### src/rtl/alu_pkg.sv
// alu_pkg: shared ALU definitions for the execute pipe, decoder and reservation station.
// Holds the default operand/tag widths, the opcode width and the opcode encoding.
package alu_pkg;

    localparam int unsigned XLEN_DEFAULT  = 32;
    localparam int unsigned TAG_W_DEFAULT = 3;
    localparam int unsigned OP_W          = 5;

    typedef enum logic [OP_W-1:0] {
        OpAdd  = 5'b00000,
        OpAnd  = 5'b00001,
        OpOr   = 5'b00010,
        OpSll  = 5'b00011,
        OpSrl  = 5'b00100,
        OpSlt  = 5'b00101,
        OpSltu = 5'b00110,
        OpSra  = 5'b00111,
        OpSub  = 5'b01000,
        OpXor  = 5'b01001,
        OpEq   = 5'b01010,
        OpGe   = 5'b01011,
        OpNe   = 5'b01100,
        OpGeu  = 5'b01101,
        OpJalr = 5'b10001,
        OpLt   = 5'b11010,
        OpLtu  = 5'b11011
    } alu_op_e;

endpackage

### src/rtl/alu_pipe_if.sv
// alu_pipe_if: issue and writeback handshake bundle of the ALU pipe.
//   in_*  : issue side (valid/ready, operands, opcode, destination tag, branch flag)
//   out_* : writeback side (valid/ready, result, destination tag, branch flag)
// master: the issuer / writeback consumer. slave: the ALU pipe itself.
interface alu_pipe_if #(
    parameter int unsigned XLEN  = alu_pkg::XLEN_DEFAULT,
    parameter int unsigned TAG_W = alu_pkg::TAG_W_DEFAULT
);
    import alu_pkg::*;

    logic                 in_valid;
    logic                 in_ready;
    logic [XLEN-1:0]      in_a;
    logic [XLEN-1:0]      in_b;
    logic [OP_W-1:0]      in_op;
    logic [TAG_W-1:0]     in_tag;
    logic                 in_is_branch;

    logic                 out_valid;
    logic                 out_ready;
    logic [XLEN-1:0]      out_result;
    logic [TAG_W-1:0]     out_tag;
    logic                 out_is_branch;

    modport master (
        output in_valid, in_a, in_b, in_op, in_tag, in_is_branch, out_ready,
        input  in_ready, out_valid, out_result, out_tag, out_is_branch
    );

    modport slave (
        input  in_valid, in_a, in_b, in_op, in_tag, in_is_branch, out_ready,
        output in_ready, out_valid, out_result, out_tag, out_is_branch
    );

endinterface

### src/rtl/alu_core.sv
// alu_core: purely combinational ALU datapath.
//   a, b   : operands (XLEN bits)
//   op     : opcode in alu_pkg encoding
//   result : XLEN-bit result; unknown opcodes yield zero
import alu_pkg::*;

module alu_core #(
    parameter int unsigned XLEN = XLEN_DEFAULT
) (
    input  logic [XLEN-1:0] a,
    input  logic [XLEN-1:0] b,
    input  logic [OP_W-1:0] op,
    output logic [XLEN-1:0] result
);

    localparam int unsigned ShW = $clog2(XLEN);

    logic [ShW-1:0] shamt;
    logic           lt_s;
    logic           lt_u;
    logic           eq;

    assign shamt = b[ShW-1:0];
    assign lt_s  = $signed(a) < $signed(b);
    assign lt_u  = a < b;
    assign eq    = a == b;

    always_comb begin
        result = '0;
        case (op)
            OpAdd, OpJalr: result = a + b;
            OpSub:         result = a - b;
            OpAnd:         result = a & b;
            OpOr:          result = a | b;
            OpXor:         result = a ^ b;
            OpSll:         result = a << shamt;
            OpSrl:         result = a >> shamt;
            OpSra:         result = $unsigned($signed(a) >>> shamt);
            OpSlt, OpLt:   result = {{(XLEN-1){1'b0}}, lt_s};
            OpSltu, OpLtu: result = {{(XLEN-1){1'b0}}, lt_u};
            OpGe:          result = {{(XLEN-1){1'b0}}, ~lt_s};
            OpGeu:         result = {{(XLEN-1){1'b0}}, ~lt_u};
            OpEq:          result = {{(XLEN-1){1'b0}}, eq};
            OpNe:          result = {{(XLEN-1){1'b0}}, ~eq};
            default:       result = '0;
        endcase
    end

endmodule

### src/rtl/alu_pipe.sv
// alu_pipe: two-stage ALU execute pipe with valid/ready on both sides.
//   clk   : rising-edge clock
//   rst   : synchronous active-high reset (clears valids and output tag/branch)
//   flush : synchronous pipeline kill; drops everything in flight and the same-cycle issue
//   bus   : alu_pipe_if.slave -- issue handshake in, writeback handshake out
// S1 registers the issued operation, alu_core computes between S1 and S2, S2 holds the
// writeback. Latency 2, throughput 1/cycle; two entries of buffering under backpressure.
import alu_pkg::*;

module alu_pipe #(
    parameter int unsigned XLEN  = XLEN_DEFAULT,
    parameter int unsigned TAG_W = TAG_W_DEFAULT
) (
    input  logic        clk,
    input  logic        rst,
    input  logic        flush,
    alu_pipe_if.slave   bus
);

    logic             s1_valid_q, s1_valid_d;
    logic [OP_W-1:0]  s1_op_q, s1_op_d;
    logic [XLEN-1:0]  s1_a_q, s1_a_d;
    logic [XLEN-1:0]  s1_b_q, s1_b_d;
    logic [TAG_W-1:0] s1_tag_q, s1_tag_d;
    logic             s1_br_q, s1_br_d;

    logic             s2_valid_q, s2_valid_d;
    logic [XLEN-1:0]  s2_result_q, s2_result_d;
    logic [TAG_W-1:0] s2_tag_q, s2_tag_d;
    logic             s2_br_q, s2_br_d;

    logic             s1_adv;
    logic             accept;
    logic [XLEN-1:0]  core_result;

    alu_core #(
        .XLEN (XLEN)
    ) u_core (
        .a      (s1_a_q),
        .b      (s1_b_q),
        .op     (s1_op_q),
        .result (core_result)
    );

    // in_ready deliberately ignores flush: flush only masks the accept.
    assign s1_adv       = s1_valid_q && (!s2_valid_q || bus.out_ready);
    assign bus.in_ready = !s1_valid_q || s1_adv;
    assign accept       = bus.in_valid && bus.in_ready && !flush;

    always_comb begin
        s1_valid_d  = accept || (s1_valid_q && !s1_adv);
        s1_op_d     = accept ? bus.in_op        : s1_op_q;
        s1_a_d      = accept ? bus.in_a         : s1_a_q;
        s1_b_d      = accept ? bus.in_b         : s1_b_q;
        s1_tag_d    = accept ? bus.in_tag       : s1_tag_q;
        s1_br_d     = accept ? bus.in_is_branch : s1_br_q;

        s2_valid_d  = s1_adv || (s2_valid_q && !bus.out_ready);
        s2_result_d = s1_adv ? core_result : s2_result_q;
        // Tag and branch flag read as zero whenever the output slot is empty.
        s2_tag_d    = s1_adv ? s1_tag_q : (s2_valid_d ? s2_tag_q : '0);
        s2_br_d     = s1_adv ? s1_br_q  : (s2_valid_d && s2_br_q);
    end

    // Control state: reset wins over flush, flush wins over accept/advance.
    always_ff @(posedge clk) begin
        if (rst) begin
            s1_valid_q <= 1'b0;
            s2_valid_q <= 1'b0;
            s2_tag_q   <= '0;
            s2_br_q    <= 1'b0;
        end else if (flush) begin
            s1_valid_q <= 1'b0;
            s2_valid_q <= 1'b0;
            s2_tag_q   <= '0;
            s2_br_q    <= 1'b0;
        end else begin
            s1_valid_q <= s1_valid_d;
            s2_valid_q <= s2_valid_d;
            s2_tag_q   <= s2_tag_d;
            s2_br_q    <= s2_br_d;
        end
    end

    // Data payload needs no reset; it is only observed behind a valid.
    always_ff @(posedge clk) begin
        s1_op_q     <= s1_op_d;
        s1_a_q      <= s1_a_d;
        s1_b_q      <= s1_b_d;
        s1_tag_q    <= s1_tag_d;
        s1_br_q     <= s1_br_d;
        s2_result_q <= s2_result_d;
    end

    assign bus.out_valid     = s2_valid_q;
    assign bus.out_result    = s2_result_q;
    assign bus.out_tag       = s2_tag_q;
    assign bus.out_is_branch = s2_br_q;

endmodule

### src/flat_wrapper.sv
// flat-port wrapper written by rule: the top's interface ports become plain ports
module alu_pipe_flat 
#(
    parameter int unsigned XLEN  = XLEN_DEFAULT,
    parameter int unsigned TAG_W = TAG_W_DEFAULT
)
  (clk, rst, flush, bus_in_valid, bus_in_a, bus_in_b, bus_in_op, bus_in_tag, bus_in_is_branch, bus_out_ready, bus_in_ready, bus_out_valid, bus_out_result, bus_out_tag, bus_out_is_branch);
  alu_pipe_if #(.XLEN(XLEN), .TAG_W(TAG_W)) bus_i ();
  input  logic clk;
  input  logic rst;
  input  logic flush;
  input wire logic [$bits(bus_i.in_valid)-1:0] bus_in_valid;
  input wire logic [$bits(bus_i.in_a)-1:0] bus_in_a;
  input wire logic [$bits(bus_i.in_b)-1:0] bus_in_b;
  input wire logic [$bits(bus_i.in_op)-1:0] bus_in_op;
  input wire logic [$bits(bus_i.in_tag)-1:0] bus_in_tag;
  input wire logic [$bits(bus_i.in_is_branch)-1:0] bus_in_is_branch;
  input wire logic [$bits(bus_i.out_ready)-1:0] bus_out_ready;
  output wire logic [$bits(bus_i.in_ready)-1:0] bus_in_ready;
  output wire logic [$bits(bus_i.out_valid)-1:0] bus_out_valid;
  output wire logic [$bits(bus_i.out_result)-1:0] bus_out_result;
  output wire logic [$bits(bus_i.out_tag)-1:0] bus_out_tag;
  output wire logic [$bits(bus_i.out_is_branch)-1:0] bus_out_is_branch;
  assign bus_i.in_valid = bus_in_valid;
  assign bus_i.in_a = bus_in_a;
  assign bus_i.in_b = bus_in_b;
  assign bus_i.in_op = bus_in_op;
  assign bus_i.in_tag = bus_in_tag;
  assign bus_i.in_is_branch = bus_in_is_branch;
  assign bus_i.out_ready = bus_out_ready;
  assign bus_in_ready = bus_i.in_ready;
  assign bus_out_valid = bus_i.out_valid;
  assign bus_out_result = bus_i.out_result;
  assign bus_out_tag = bus_i.out_tag;
  assign bus_out_is_branch = bus_i.out_is_branch;
  alu_pipe #(.XLEN(XLEN), .TAG_W(TAG_W)) u_core (.clk(clk), .rst(rst), .flush(flush), .bus(bus_i));
endmodule
### config.mk
export PLATFORM = asap7
export DESIGN_NAME = alu_pipe_flat
export DESIGN_NICKNAME = d
export VERILOG_FILES = /design/src/rtl/alu_pkg.sv /design/src/rtl/alu_pipe_if.sv /design/src/rtl/alu_core.sv /design/src/rtl/alu_pipe.sv /design/src/flat_wrapper.sv
export SDC_FILE = /design/constraint.sdc
export NUM_CORES = 1
export LEC_CHECK = 0
export BUFFER_PORTS_ARGS = -buffer_cell BUFx2_ASAP7_75t_R
export CAP_MARGIN = 20
export CORE_ASPECT_RATIO = 1.2
export CORE_MARGIN = 1
export CORE_UTILIZATION = 55
export CORNER = TC
export DETAILED_ROUTE_END_ITERATION = 16
export PLACE_DENSITY = 0.75
export SKIP_CTS_REPAIR_TIMING = 1
export SLEW_MARGIN = 20
export SYNTH_ARGS = -nofsm -noshare
export SYNTH_HDL_FRONTEND = slang
export SYNTH_SLANG_ARGS = --single-unit
### constraint.sdc
# times in ps, capacitances in fF
create_clock -name clk -period 1496 [get_ports clk]
set_clock_uncertainty 5 [all_clocks]
set_input_delay 224.4 -clock clk [delete_from_list [all_inputs] [get_ports clk]]
set_output_delay 224.4 -clock clk [all_outputs]
set_load 5 [all_outputs]
# Yosys cells after proc, flatten, opt, wreduce, memory -nomap -nowiden
# Cells that the tools add are included.
# totals
ff_bits,111
latch_bits,0
ram_bits,0
rom_bits,0
inputBits,78
output_inout_bits,38
wordCells,65
mem_count,0
# op_classes
addsub,2
n_mul,0
div_mod_pow,0
order_cmp,2
eq_ne,18
n_shift,3
mux,4
bitwise,6
n_reduce_logical,20
# ops
cell,count
$pmux 32 s14,1
$lt 32x32->1,2
$add 32x32->32,1
$and 32x32->32,1
$eq 32x32->1,1
$or 32x32->32,1
$shl 32x5->32,1
$shr 32x5->32,1
$sshr 32x5->32,1
$sub 32x32->32,1
$xor 32x32->32,1
$eq 5x4->1 const B,6
$eq 5x3->1 const B,4
$eq 5x5->1 const B,3
$eq 5x2->1 const B,2
$reduce_or 2->1,4
$logic_and 1x1->1,6
$mux 3,2
$eq 5x1->1 const B,1
$logic_not 1->1,5
$logic_not 5->1,1
$logic_or 1x1->1,4
$not 1->1,3
$ne 2x2->1 const B,1
$mux 1,1

# Longest topological paths before layout
# depth
depth_word,7
ltp_mapped,14
depth_no_buf,11

# By module
# A second synthesis with hierarchy kept.
# unflattened
cells_unflattened,1964
area_unflattened_um2,208.961
# by_module_without_submodules
mod,instances,cells_per_inst,area_per_inst_um2,seq_area_each_um2
alu_core,1,1468,144.459,0.000
alu_pipe,1,496,64.502,32.368

# Least setup slack after synthesis
# No wires, ideal clock.
# synth_path
path_kind,register -> register
from,register u_core.s1_b_q[0]
to,register u_core.s2_result_q[26] (netlist: u_core.bus.out_result[26])
setup_time_ps,20.7
t_arrival_ps,490.9
t_required_ps,1470.3
setup_slack_ps,979.4
stages_incl_launch_ff,15
path_buffers,3
period_less_slack_ps,516.6
path_cell_list,DFFHQNx1 BUFx2 BUFx2 BUFx2 NOR2x1 FAx1 MAJx2 MAJx2 OA211x2 OA22x2 OA21x2 OA21x2 OA21x2 OA211x2 AOI22x1
# synth_between
elab_chain_len,2
word_cells_on_any_way,6
classes_between,add/sub (2); shift (3); mux (1)
# synth_rtl
element,line,source
from (decl),alu_pipe.sv:23,"logic [XLEN-1:0] s1_b_q, s1_b_d;"
from (signal assigned),alu_pipe.sv:89,s1_b_q <= s1_b_d;
"$sub 32x32->32, or another cell as far along",alu_core.sv:32,OpSub: result = a - b;
$pmux 32 s14 (*),alu_core.sv:30,case (op)
to (signal assigned),alu_pipe.sv:92,s2_result_q <= s2_result_d;
to (decl),alu_pipe.sv:28,"logic [XLEN-1:0] s2_result_q, s2_result_d;"
# Every way passes the cells marked *; elsewhere a longest branch is shown, timed or not.
# A chain may end at the register's enable or synchronous reset.

# Worst setup path after layout
# layout_path
from,register u_core.s1_b_q[1]
to,register u_core.s2_result_q[26] (netlist: u_core.bus.out_result[26])
# The elaborated chain is that of the path after synthesis.

==> flow_summary.yaml <==
timing:
  fin_tns_setup_ps: 0
  slew_violations: 0
  period_minus_slack_ps: 676
  period_share: 0.452
  max_freq_ghz: 1.48
  slew_headroom: 0.188
  tightest_slew_ps: 260
  rsz0062_at_grt: "no"
  setup_viol: 0
  final-hold-violation-count: 0
logic_synthesis:
  syn_area_sq_um: 220
  synth_area_leaders: "DFFHQNx1 (15%), AO21x1 (8.9%), OA211x2 (7.7%), BUFx2 (5.3%), NOR2x1 (5.2%)"
  yosysSeqAreaShare: 0.147
  synthArstFlopShare: 0
  syn_inst: 1977
  ys_top_cells_by_count: "AO21x1 (224), BUFx2 (160), OA211x2 (146), NOR2x1 (132), AND2x2 (121)"
  yosysMostFrequentCell: "AO21x1"
  syn_avg_cell_area_sq_um: 0.111
  synthFlopType: "DFFHQNx1"
  ys.warnings.count: 1
  syn-num-nets: 2057
  ys_ff_latch: 111
  yosysTopAreaCell: "DFFHQNx1"
  synth.top_cell.area_share: 0.147
  yosysUniqueCellTypes: 49
place:
  port_buffers: 115
  routabilityCongestion: 0.718
  hpwlAfterDp_mm: 5.27
clock_tree:
  cts.sinks: 111
  cts_made_buffers: 9
  htreeDepth: 3
  cts_root_buf: "BUFx8"
  path_clk_slew_ps: 21
  cts_max_path_buffers: 2
  clk_latency_ps: 62
  cts_tree: "done"
critical_path:
  worst-r2r-cell-count: 13
  r2r-end: "u_core.bus.out_result[26]$_SDFFCE_PN0P_"
  arrival_ps: 717
  worstPathCellList: "BUFx3, INVx2, BUFx3, FAx1, MAJx2, MAJx2, OA211x2, OA22x2, OA21x2, OA21x2, OA21x2, OA211x2, AOI22x1"
  max_stage_delay_ps: 88
  r2r_start: "u_core.s1_b_q[1]$_DFFE_PP_"
  crit_family: "compound AO/OA/AOI/OAI gates"
  r2r_setup_slack_ps: 820
  crit_type: "reg2reg"
  startpoint: "u_core.s1_b_q[1]$_DFFE_PP_"
  worstPathMaxFanout: 90
  path_buf_inv: 3
  required_ps: 1537
  cp-start-kind: "flop"
  end_kind: "flop"
  crit_top_cell: "OA21x2"
  slowest_stage: "BUFx3"
global_route:
  grt_max_degree: 91
  grtUsageTotal: 0.166
  grt_overflow: 0
  grt_pass1_wl_mm: 9.91
  first_global_vias: 17066
power:
  vdd_drop_max_mv: 1.17
  p_per_area_nw_per_um2: 2640
  p_leak_nw: 181
  p_total_mw: 0.589
route:
  vias_per_cell: 9.69
  ant_nets: 0
  wl_m3_mm: 3.22
  num_vias: 20326
  drt-m2-wl_mm: 2.01
  routed_wl_mm: 6.96
  firstDrtPassIters: 6
  route.m4.wl_mm: 1.32
  drt_iter0_drc: 909
  wl_per_cell_microns: 3.32
  remaining_drc_errors: 0
hold_path:
  whs_endpoint: "u_core.bus.out_result[2]$_SDFFCE_PN0P_"
  hold-path-cell-count: 1
  hold_path_class: "reg2reg"
  hold_path.startpoint: "u_core.bus.out_result[2]$_SDFFCE_PN0P_"
layout:
  syn_to_final_growth_pct: 1.26
  drive_above_1_share: 0.392
  diodes: 0
  fin_nets: 2013
floorplanning:
  ios: 116
  die_w_microns: 20.3
  die_area_sq_um: 485
  rows: 80
  start_util: 0.561
  fp.dieH_microns: 23.9
  core_sq_um: 393
flow_run:
  cap_violations: 0
run_status:
  status: "finished clean"
==> worst max-delay path by stage <==
stage                                                         end  slack, ps  cells after the start
after floorplan           u_core.bus.out_result[26]$_SDFFCE_PN0P_        979                     14
after global placement    u_core.bus.out_result[28]$_SDFFCE_PN0P_        841                     13
after detailed placement  u_core.bus.out_result[28]$_SDFFCE_PN0P_        833                     13
after CTS                 u_core.bus.out_result[28]$_SDFFCE_PN0P_        827                     13
after global routing      u_core.bus.out_result[26]$_SDFFCE_PN0P_        807                     13
final                     u_core.bus.out_result[26]$_SDFFCE_PN0P_        820                     13
==> through the flow <==
| step | util | setup slack, ps | instances | hold slack, ps | instance area [sq um] |
|---|---|---|---|---|---|
| final | 0.568 | 820 | 2098 | 47.6 | 223 |
| after CTS | 0.568 | 827 | 2098 | 47.7 | 223 |
| after floorplan | - | 979 | 1977 | 45.5 | 220 |
| after global routing | 0.568 | 807 | 2098 | 49.3 | 223 |
| after detailed placement | 0.561 | 833 | 2082 | 47.9 | 221 |
| after global placement | 0.561 | 841 | 2082 | 47.1 | 221 |
==> power by group <==
| group | switching (mW) | internal (mW) | total [mW] |
|---|---|---|---|
| logic | 0.206 | 0.179 | 0.385 |
| clock network | 0.0353 | 0.0238 | 0.0591 |
| registers | 0.0346 | 0.111 | 0.145 |
| total | 0.276 | 0.313 | 0.589 |
==> kinds of logic after synthesis <==
| family | synth area share |
|---|---|
| DFF | 0.147 |
| adders and majority gates | 0.0185 |
| AOI/OAI and AO/OA | 0.421 |
| xor gates and xnor gates | 0.0562 |
| and+or+nand+nor | 0.268 |
| buffers and inverters | 0.0887 |
==> layer usage <==
metal	up-vias	global-route usage	part of all wire
M5	38	0.0528	0.052
M7	-	0.00350	0.0033
M4	319	0.0760	0.19
M1	7145	-	-
M6	10	0.000638	0.0042
M2	10537	0.351	0.29
M3	2277	0.331	0.46
==> cell usage in the layout, fill, tap and decap left out, drive strengths merged, types with 7 or more instances in the layout <==
| cell | instances |
|---|---|
| AO21 | 224 |
| OA211 | 146 |
| BUF | 140 |
| NOR2 | 132 |
| INV | 124 |
| AND2 | 122 |
| OA21 | 112 |
| DFFHQN | 111 |
| NAND2 | 105 |
| OR2 | 85 |
| OR3 | 69 |
| OAI21 | 59 |
| AND3 | 55 |
| XNOR2 | 52 |
| AO221 | 45 |
| AO22 | 41 |
| AOI21 | 35 |
| AO32 | 35 |
| OR4 | 32 |
| AND4 | 32 |
| MAJ | 28 |
| AOI211 | 26 |
| XOR2 | 25 |
| OAI22 | 23 |
| AOI22 | 16 |
| OA22 | 10 |
| OR5 | 9 |
| AOI221 | 7 |
| AO211 | 7 |
==> flip-flops by register name, indices dropped and copies added, names as in the netlist <==
register                  flops
u_core.s1_tag_q               3
u_core.s1_b_q                32
u_core.s1_br_q                1
u_core.s1_op_q                5
u_core.s1_valid_q             1
u_core.bus.out_tag            3
u_core.bus.out_is_branch      1
u_core.bus.out_valid          1
u_core.bus.out_result        32
u_core.s1_a_q                32
==> final cells by class <==
type | count | area [sq um]
Inverter | 118 | 5.22
Fill cell | 2189 | 170
Multi-Input combinational cell | 1562 | 168
Tap cell | 160 | 4.67
Timing Repair Buffer | 131 | 9.84
Clock buffer | 9 | 1.57
Clock inverter | 7 | 0.977
Sequential cell | 111 | 32.4
(Power assumes the default switching activity.)
